## src/rtl/dds_pkg.sv

```systemverilog
// Shared widths, constants and helpers for the sine DDS tone source.
package dds_pkg;

    localparam int PHASE_W_DEF = 24;
    localparam int ADDR_W_DEF  = 8;
    localparam int DATA_W_DEF  = 11;
    localparam int DIV_W_DEF   = 16;

    // Quadrant codes taken from the top two table-address bits
    localparam logic [1:0] Q0 = 2'd0;
    localparam logic [1:0] Q1 = 2'd1;
    localparam logic [1:0] Q2 = 2'd2;
    localparam logic [1:0] Q3 = 2'd3;

    // Offset-binary midpoint for a dw-bit sample
    function automatic int dds_mid(input int dw);
        return 1 << (dw - 1);
    endfunction

    // Phase increment giving f_out at one tick per sample at rate f_tick
    function automatic longint dds_tune_word(input real f_out, input real f_tick, input int phase_w);
        return longint'($rtoi(f_out / f_tick * (2.0 ** phase_w) + 0.5));
    endfunction

endpackage

```

## src/rtl/quarter_sine_rom.sv

```systemverilog
// Quarter-wave sine magnitude ROM, contents built at elaboration time.
// Synchronous read: the address is registered and the data follows it.
module quarter_sine_rom
    import dds_pkg::*;
#(
    parameter int ADDR_W = ADDR_W_DEF,
    parameter int DATA_W = DATA_W_DEF
) (
    input  logic              clk,
    input  logic              rst_n,
    input  logic              i_en,
    input  logic [ADDR_W-3:0] i_addr,
    output logic [DATA_W-2:0] o_data
);

    localparam int Q   = 2 ** (ADDR_W - 2);
    localparam int MID = dds_mid(DATA_W);

    // Half-step sample points keep the folded wave free of duplicate peaks at zero
    function automatic logic [DATA_W-2:0] rom_val(input int i);
        real x;
        int  v;
        x = real'(MID - 1) * $sin(3.14159265358979 * (real'(i) + 0.5) / real'(2 * Q));
        v = $rtoi(x + 0.5);
        return v[DATA_W-2:0];
    endfunction

    logic [DATA_W-2:0] w_rom [Q];
    logic [ADDR_W-3:0] r_addr;

    generate
        for (genvar g = 0; g < Q; g++) begin : g_rom
            localparam logic [DATA_W-2:0] VAL = rom_val(g);
            assign w_rom[g] = VAL;
        end
    endgenerate

    // Capture the lookup address only when a new sample is requested
    always_ff @(posedge clk or negedge rst_n) begin
        if (!rst_n)    r_addr <= '0;
        else if (i_en) r_addr <= i_addr;
    end

    assign o_data = w_rom[r_addr];

endmodule

```

## src/rtl/sine_dds.sv

```systemverilog
// Direct-digital-synthesis sine source: divider, phase accumulator,
// quarter-wave folded lookup, two-stage registered output.
// Optional PWM output stage enabled by defining SINE_DDS_PWM_EN.
module sine_dds
    import dds_pkg::*;
#(
    parameter int PHASE_W = PHASE_W_DEF,
    parameter int ADDR_W  = ADDR_W_DEF,
    parameter int DATA_W  = DATA_W_DEF,
    parameter int DIV_W   = DIV_W_DEF
) (
    input  logic               clk,
    input  logic               rst_n,
    input  logic               i_enable,
    input  logic [PHASE_W-1:0] i_tune_word,
    input  logic               i_tune_load,
    input  logic [DIV_W-1:0]   i_sample_div,
    output logic [DATA_W-1:0]  o_sample,
    output logic               o_sample_valid,
    output logic               o_phase_wrap,
    output logic               o_pwm_out
);

    localparam logic [DATA_W-1:0] MID_V = DATA_W'(dds_mid(DATA_W));

    logic [DIV_W-1:0]   r_cnt;
    logic [PHASE_W-1:0] r_phase;
    logic [PHASE_W-1:0] r_tune;
    logic               r_wrap;
    logic [1:0]         r_quad;
    logic [1:0]         r_vld_pipe;
    logic [DATA_W-1:0]  r_sample;

    logic               w_tick;
    logic [PHASE_W:0]   w_sum;
    logic [ADDR_W-1:0]  w_addr;
    logic [1:0]         w_quad;
    logic [ADDR_W-3:0]  w_idx;
    logic [DATA_W-2:0]  w_mag;

    // >= rather than == so a lowered divisor ticks at once instead of wrapping
    assign w_tick = i_enable && (r_cnt >= i_sample_div);
    assign w_sum  = {1'b0, r_phase} + {1'b0, r_tune};
    assign w_addr = r_phase[PHASE_W-1 -: ADDR_W];
    assign w_quad = w_addr[ADDR_W-1 -: 2];
    assign w_idx  = (w_quad == Q1 || w_quad == Q3) ? ~w_addr[ADDR_W-3:0] : w_addr[ADDR_W-3:0];

    quarter_sine_rom #(
        .ADDR_W (ADDR_W),
        .DATA_W (DATA_W)
    ) u_rom (
        .clk    (clk),
        .rst_n  (rst_n),
        .i_en   (w_tick),
        .i_addr (w_idx),
        .o_data (w_mag)
    );

    // Sample-rate divider; frozen while disabled
    always_ff @(posedge clk or negedge rst_n) begin
        if (!rst_n)        r_cnt <= '0;
        else if (i_enable) r_cnt <= w_tick ? '0 : r_cnt + 1'b1;
    end

    // Tune register; a coincident tick still sees the old word
    always_ff @(posedge clk or negedge rst_n) begin
        if (!rst_n)           r_tune <= '0;
        else if (i_tune_load) r_tune <= i_tune_word;
    end

    // Phase accumulator and registered carry strobe
    always_ff @(posedge clk or negedge rst_n) begin
        if (!rst_n) begin
            r_phase <= '0;
            r_wrap  <= 1'b0;
        end else begin
            r_wrap <= w_tick & w_sum[PHASE_W];
            if (w_tick) r_phase <= w_sum[PHASE_W-1:0];
        end
    end

    // Stage 1: quadrant travels alongside the ROM address register
    always_ff @(posedge clk or negedge rst_n) begin
        if (!rst_n) begin
            r_quad     <= Q0;
            r_vld_pipe <= '0;
        end else begin
            r_vld_pipe <= {r_vld_pipe[0], w_tick};
            if (w_tick) r_quad <= w_quad;
        end
    end

    // Stage 2: fold magnitude around MID; lower half mirrored as MID-1-m
    always_ff @(posedge clk or negedge rst_n) begin
        if (!rst_n)             r_sample <= MID_V;
        else if (r_vld_pipe[0]) r_sample <= (r_quad == Q2 || r_quad == Q3)
                                            ? MID_V - 1'b1 - {1'b0, w_mag}
                                            : MID_V + {1'b0, w_mag};
    end

    assign o_sample       = r_sample;
    assign o_sample_valid = r_vld_pipe[1];
    assign o_phase_wrap   = r_wrap;

`ifdef SINE_DDS_PWM_EN
    logic [DATA_W-1:0] r_pwm_cnt;
    logic              r_pwm;

    // Free-running PWM carrier and comparator
    always_ff @(posedge clk or negedge rst_n) begin
        if (!rst_n) begin
            r_pwm_cnt <= '0;
            r_pwm     <= 1'b0;
        end else begin
            r_pwm_cnt <= r_pwm_cnt + 1'b1;
            r_pwm     <= (r_pwm_cnt < r_sample);
        end
    end

    assign o_pwm_out = r_pwm;
`else
    assign o_pwm_out = 1'b0;
`endif

endmodule

```

## config.mk

```make
export PLATFORM = ihp-sg13g2
export DESIGN_NAME = sine_dds
export DESIGN_NICKNAME = d
export VERILOG_FILES = /design/src/rtl/dds_pkg.sv /design/src/rtl/quarter_sine_rom.sv /design/src/rtl/sine_dds.sv
export SDC_FILE = /design/constraint.sdc
export NUM_CORES = 1
export LEC_CHECK = 0
export BUFFER_PORTS_ARGS = -buffer_cell sg13g2_buf_4
export CORE_ASPECT_RATIO = 2
export CORE_MARGIN = 20
export CORE_UTILIZATION = 30
export DETAILED_ROUTE_END_ITERATION = 16
export MAX_ROUTING_LAYER = Metal4
export PLACE_DENSITY_LB_ADDON = 0.05
export SLEW_MARGIN = 20
export SYNTH_ARGS = -nofsm -noshare
export SYNTH_HDL_FRONTEND = slang
export SYNTH_SLANG_ARGS = --single-unit
```

## constraint.sdc

```tcl
create_clock -name clk -period 4.5 [get_ports clk]
set_input_delay 0.225 -clock clk [delete_from_list [all_inputs] [get_ports clk]]
set_output_delay 0.225 -clock clk [all_outputs]
set_load 0.01 [all_outputs]
```

==> results of run 1 <==
==> routing by layer <==
| metal | track usage | vias to the layer above | part of all wire |
|---|---|---|---|
| Metal1 | - | 2706 | - |
| Metal2 | 0.177 | 2361 | 0.60 |
| Metal3 | 0.0714 | 173 | 0.35 |
| Metal4 | 0.00274 | 0 | 0.049 |
| Metal5 | - | - | 0 |
==> worst reg2reg max path: cells and delay by family (launching register included) <==
kind / cells / stage delay [ns]
and+or+nand+nor: 2 / 0.47
xor gates and xnor gates: 1 / 0.08
AOI/OAI and AO/OA: 8 / 1.33
muxes: 1 / 0.23
DFF: 1 / 0.21
==> worst max path at each step <==
stage | endpoint | slack, ns | cells past startpoint
after global routing | r_phase[23] | 1.79 | 12
after CTS | r_phase[22] | 2.00 | 12
final | r_phase[22] | 2.05 | 12
after floorplan | r_phase[22] | 2.43 | 14
after detailed placement | r_phase[22] | 2.01 | 12
after global placement | r_phase[20] | 2.00 | 15
==> stage by stage <==
step	hold slack, ns	std cells	total power [mW]	utilization	instance area, sq um
CTS	0.0625	809	3.70	0.350	12100
finish	0.0943	809	3.66	0.350	12100
global placement	0.267	781	2.86	0.327	11300
floorplan	0.191	723	2.50	-	10700
detailed placement	0.272	781	2.87	0.327	11300
global route	0.0585	809	3.89	0.350	12100
==> state kept, by name (all words and copies together) (netlist names) <==
register / flops
o_phase_wrap: 1
o_sample: 11
r_cnt: 16
r_phase: 24
r_quad: 1
r_tune: 24
r_vld_pipe: 2
u_rom.r_addr: 6
==> Yosys cell counts, drive strengths merged (3+ instances only) <==
master	n
and2	10
nor3	17
dfrbpq	85
buf	59
nor4	9
or3	6
nand3b	9
nand4	7
nand2	78
xor2	25
nor2	74
and3	5
or4	3
a221oi	14
a22oi	18
inv	29
nand3	29
a21oi	51
nor2b	5
nand2b	12
o21ai	69
mux2	31
xnor2	54
or2	5
a21o	16
==> power groups by stage <==
stage               logic [mW]  clock network [mW]  registers [mW]
floorplan                 1.06                   0            1.44
global placement          1.35                   0            1.51
detailed placement        1.35                   0            1.52
CTS                       1.36               0.831            1.51
global route              1.50               0.859            1.53
finish                    1.35               0.806            1.51
==> kinds of logic (layout without fill, tap and decap cells) <==
kind of cell              count (synthesis)  after routing  synth area share
DFF                                      85             85             0.391
AOI/OAI and AO/OA                       168            168             0.160
buffers and inverters                    88            174            0.0693
muxes                                    31             31            0.0530
and+or+nand+nor                         271            271             0.219
other                                     1              1          0.000681
xor gates and xnor gates                 79             79             0.108
==> layout make-up <==
class | count | area share
Tie cell | 1 | 0.000598
Inverter | 29 | 0.0130
Multi-Input combinational cell | 549 | 0.473
Clock buffer | 17 | 0.0617
Sequential cell | 85 | 0.343
Timing Repair Buffer | 117 | 0.103
Clock inverter | 11 | 0.00493
==> flow_summary.ini, run 1 <==
[outcome]
outcome = finished, violations left
violations = fanout limit

[power]
clock_power_share = 0.220
combinationalPowerShare = 0.368
swShare = 0.327
seq_power_share = 0.411
p_leak_nw = 1470
internal_power_mw = 2.46
peakVddDrop_v = 0.00313
power.switching_mw = 1.20
p_per_area_nw_per_um2 = 301

[global_route]
first_global_vias = 5196
grt_usage = 0.0826
antenna_found_initial = 0
grt_pass1_wl_mm = 35.5
grt_max_degree = 17
grt_overflow_total = 0

[clock_network]
clockBufferDepth = 2
clk_latency_ns = 0.30
tritoncts_num_sinks = 85
cts_made_buffers = 17
root_buffer = buf_8
h-tree-depth = 4
cts_tree = done
clk_pin_slew_ns = 0.03
post_cts_resized = 0
postCtsSetupBuffers = 0
hold_buffers = 0

[cells_and_area]
seqCellArea_sq_um = 4160
final_common_cell = dfrbpq_1
area_growth_pct = 13.9
layout_common_cells = dfrbpq_1, nand2_1, nor2_1, o21ai_1, buf_1
fin_nets = 844
multiInputGateArea_sq_um = 5750
n_antenna_cell = 0
drive_above_1_share = 0.0989
nFillCells = 2257

[flow_run]
max_cap_viol_count = 0

[worst_hold_path]
worstHoldStart = i_tune_word[14]
hold_path.class = input port to flip-flop
min_path_cells = 3
holdPathEnd = r_tune[14]

[timing]
fin_crit_ns = 2.45
grt_setup_unrepaired = false
drv_slew = 0
finalHoldViolCount = 0
period_share = 0.545
skew_ns = 0.00364
worstMarginPinSlew_ns = 0.424
setup_viol = 0
setup_slack_ns = 2.05
drv_fanout = 1
relSlewSlack = 0.831
setup-tns-final_ns = 0
fmax_mhz = 408

[critical_path]
startpoint = r_tune[0]
cp_slowest_cell = a22oi_1
cp-end-kind = flip-flop
rr_endpoint = r_phase[22]
crit_chain = a22oi_1 > o21ai_1 > a21o_1 > a21oi_2 > o21ai_1 > a21oi_2 > nor4_2 > a221oi_1 > or4_1 > a22oi_1 > mux2_1 > xnor2_1
reg2reg_depth = 12
crit_buf_inv = 0
required_ns = 4.68
cp_top_family = compound AO/OA/AOI/OAI gates
regToRegSetupSlack_ns = 2.05
cp-start-kind = flip-flop
critPathMaxStageDelay_ns = 0.26
timing.rr.start = r_tune[0]
crit_arrival_ns = 2.63
crit_type = flip-flop to flip-flop
path_max_fanout = 6

[synth]
yosysTopAreaCell = dfrbpq_1
postSynthCellCount = 723
syn_nets = 767
ys_top_cells_by_area = dfrbpq_1, xnor2_1, o21ai_1
synth_top_area_share = 0.391
yosys_warnings = 1
avgSynthCellArea_sq_um = 14.7
yosysUniqueCellTypes = 35
synth_flop_cell = dfrbpq_1
ys_seq_elements = 85
yosysSeqAreaShare = 0.391
mappedNetlistArea_sq_um = 10700

[place]
dp_hpwl_mm = 18.4
io_buffers = 56
gp_congestion = 0.614
place_ws_ns = 2.01

[drt]
firstDrtPassIters = 4
drc = 0
wl_per_cell_um = 28.3
wl_metal3_mm = 7.99
wl_mm = 22.9
wl_metal2_mm = 13.8
final_antenna_net_count = 0
num_vias = 5240
drt-vias-per-instance = 6.48
wl_metal4_mm = 1.13
drtIter0Drc = 414

[floorplanning]
row_count = 69
tap_cells = 0
core_sq_um = 34700
die_w_um = 173
dieArea_sq_um = 53100
start_util = 0.307
pin_count = 58
die_h_um = 307
No activity file was read; power rests on OpenSTA's default activity.
==> run 2: changes to the inputs <==
Clock period 4.5 ns to 2.5 ns, I/O delays scaled along.
==> run 2 against run 1 <==
Net effect: the flow still finishes with violations (fanout limit); sequential share of layout area decreased by 1.5 points; total power increased by 83%; combinational power increased by 89%; non-clock buffer count increased by 45; critical path type unchanged; largest cell class unchanged; highest routed layer unchanged.
==> flow_summary.ini, run 2 (synthesis results as in run 1) <==
[worst_hold_path]
hold_path.class = input port to flip-flop

[cells_and_area]
utilization = 0.367
layout_common_cells = dfrbpq_1, nand2_1, buf_1, nor2_1, o21ai_1
fin_nets = 889
n_antenna_cell = 0
reg.largest.list = r_phase x24, r_tune x24, r_cnt x16
drive_above_1_share = 0.109
final_common_cell = dfrbpq_1
area_growth_pct = 19.5

[critical_path]
crit_type = flip-flop to flip-flop
cp-start-kind = flip-flop
crit_arrival_ns = 2.53
required_ns = 2.68
path_max_fanout = 6
cp-end-kind = flip-flop

[timing]
worstMarginPinSlew_ns = 0.290
whs_ns = 0.0351
grt_setup_unrepaired = true
relSlewSlack = 0.884
drv_fanout = 1
skew_ns = 0.00299
setup_viol = 0
finalHoldViolCount = 0
fmax_mhz = 424
fin_crit_ns = 2.36
setup_slack_ns = 0.144
period_share = 0.942
drv_slew = 0

[drt]
wl_metal2_mm = 14.1
drt-vias-per-instance = 6.23
drc = 0
firstDrtPassIters = 5
drtIter0Drc = 303
wl_per_cell_um = 26.8
wl_metal3_mm = 7.64
wl_mm = 22.9
num_vias = 5322
final_antenna_net_count = 0
wl_metal4_mm = 1.12

[clock_network]
cts_made_buffers = 17
cts_tree = done
root_buffer = buf_8
clockBufferDepth = 2
clk_latency_ns = 0.30
clk_pin_slew_ns = 0.03
tritoncts_num_sinks = 85
h-tree-depth = 4

[floorplanning]
die_h_um = 307
die_w_um = 173
core_sq_um = 34700
dieArea_sq_um = 53100
row_count = 69
start_util = 0.307
pin_count = 58
tap_cells = 0

[place]
place_ws_ns = 0.152
dp_hpwl_mm = 18.1
gp_congestion = 0.610
io_buffers = 56

[global_route]
grt_usage = 0.0833
grt_pass1_wl_mm = 35.8
first_global_vias = 5252
grt_overflow_total = 0
grt_max_degree = 17
antenna_found_initial = 0

[power]
peakVddDrop_v = 0.00457
p_per_area_nw_per_um2 = 525
p_leak_nw = 1440

[outcome]
outcome = finished, violations left
violations = fanout limit

[flow_run]
max_cap_viol_count = 0
run 2: changes by cell type in the layout (fill, tap and decap cells not counted), sizes merged:
| cell | delta |
|---|---|
| dlygate4sd3 | +25 |
| buf | +20 |
run 2: through the flow:
step / setup TNS, ns / cells / power [mW] / instance area (sq um)
6_report: 0 / 854 / 6.69 / 12700
5_1_grt: -0.159 / 854 / 7.14 / 12700
4_1_cts: 0 / 841 / 6.70 / 12600
3_5_place_dp: 0 / 789 / 5.20 / 11400
3_3_place_gp: 0 / 789 / 5.20 / 11400
2_1_floorplan: 0 / 723 / 4.50 / 10700
run 2: worst paths after layout:
check / start / endpoint / slack (ns) / depth (start not counted)
worst max-delay path: r_tune[0] / r_phase[22] / 0.14 / 14
worst min-delay path: i_tune_word[10] / r_tune[10] / 0.04 / 2
worst max register to register: r_tune[0] / r_phase[22] / 0.14 / 14
worst min register to register: r_phase[3] / r_phase[3] / 0.28 / 1
max in group asynchronous: rst_n / r_tune[10] / 1.75 / 4
min in group asynchronous: rst_n / r_phase[19] / 0.17 / 2
run 2: cell type report:
cell class	instances	area, sq um
Fill cell	2262	21900
Multi-Input combinational cell	549	5760
Sequential cell	85	4170
Timing Repair Buffer	162	1820
Clock buffer	17	749
Inverter	29	158
Clock inverter	11	59.9
Tie cell	1	7.26
run 2: power by group:
part           switching [mW]  total (mW)  internal, mW
clock network           0.465        1.44         0.971
registers               0.281        2.71          2.42
logic                    1.44        2.55          1.11
run 2: metal layers:
metal | track usage | share of wire
Metal3 | 0.0689 | 0.33
Metal4 | 0.00334 | 0.049
Metal5 | - | 0
Metal2 | 0.183 | 0.62
run 2: worst max-delay path, stage by stage (launching register included):
cell,delay [ns]
dfrbpq_2,0.20
a22oi_1,0.10
o21ai_1,0.19
a21o_1,0.20
a21oi_2,0.07
o21ai_1,0.22
buf_1,0.14
a21oi_2,0.03
o21ai_1,0.18
a221oi_1,0.17
or4_1,0.25
a22oi_1,0.10
buf_4,0.13
mux2_1,0.16
xnor2_1,0.09
run 2: timing repair:
item / 4_1_cts / 5_1_grt
hold buffers: 24 / 1
endpoints found under the hold margin: 22 / 1
gates resized for setup: 0 / 9
setup buffers: 0 / 12
endpoints found under the setup margin: 0 / 2
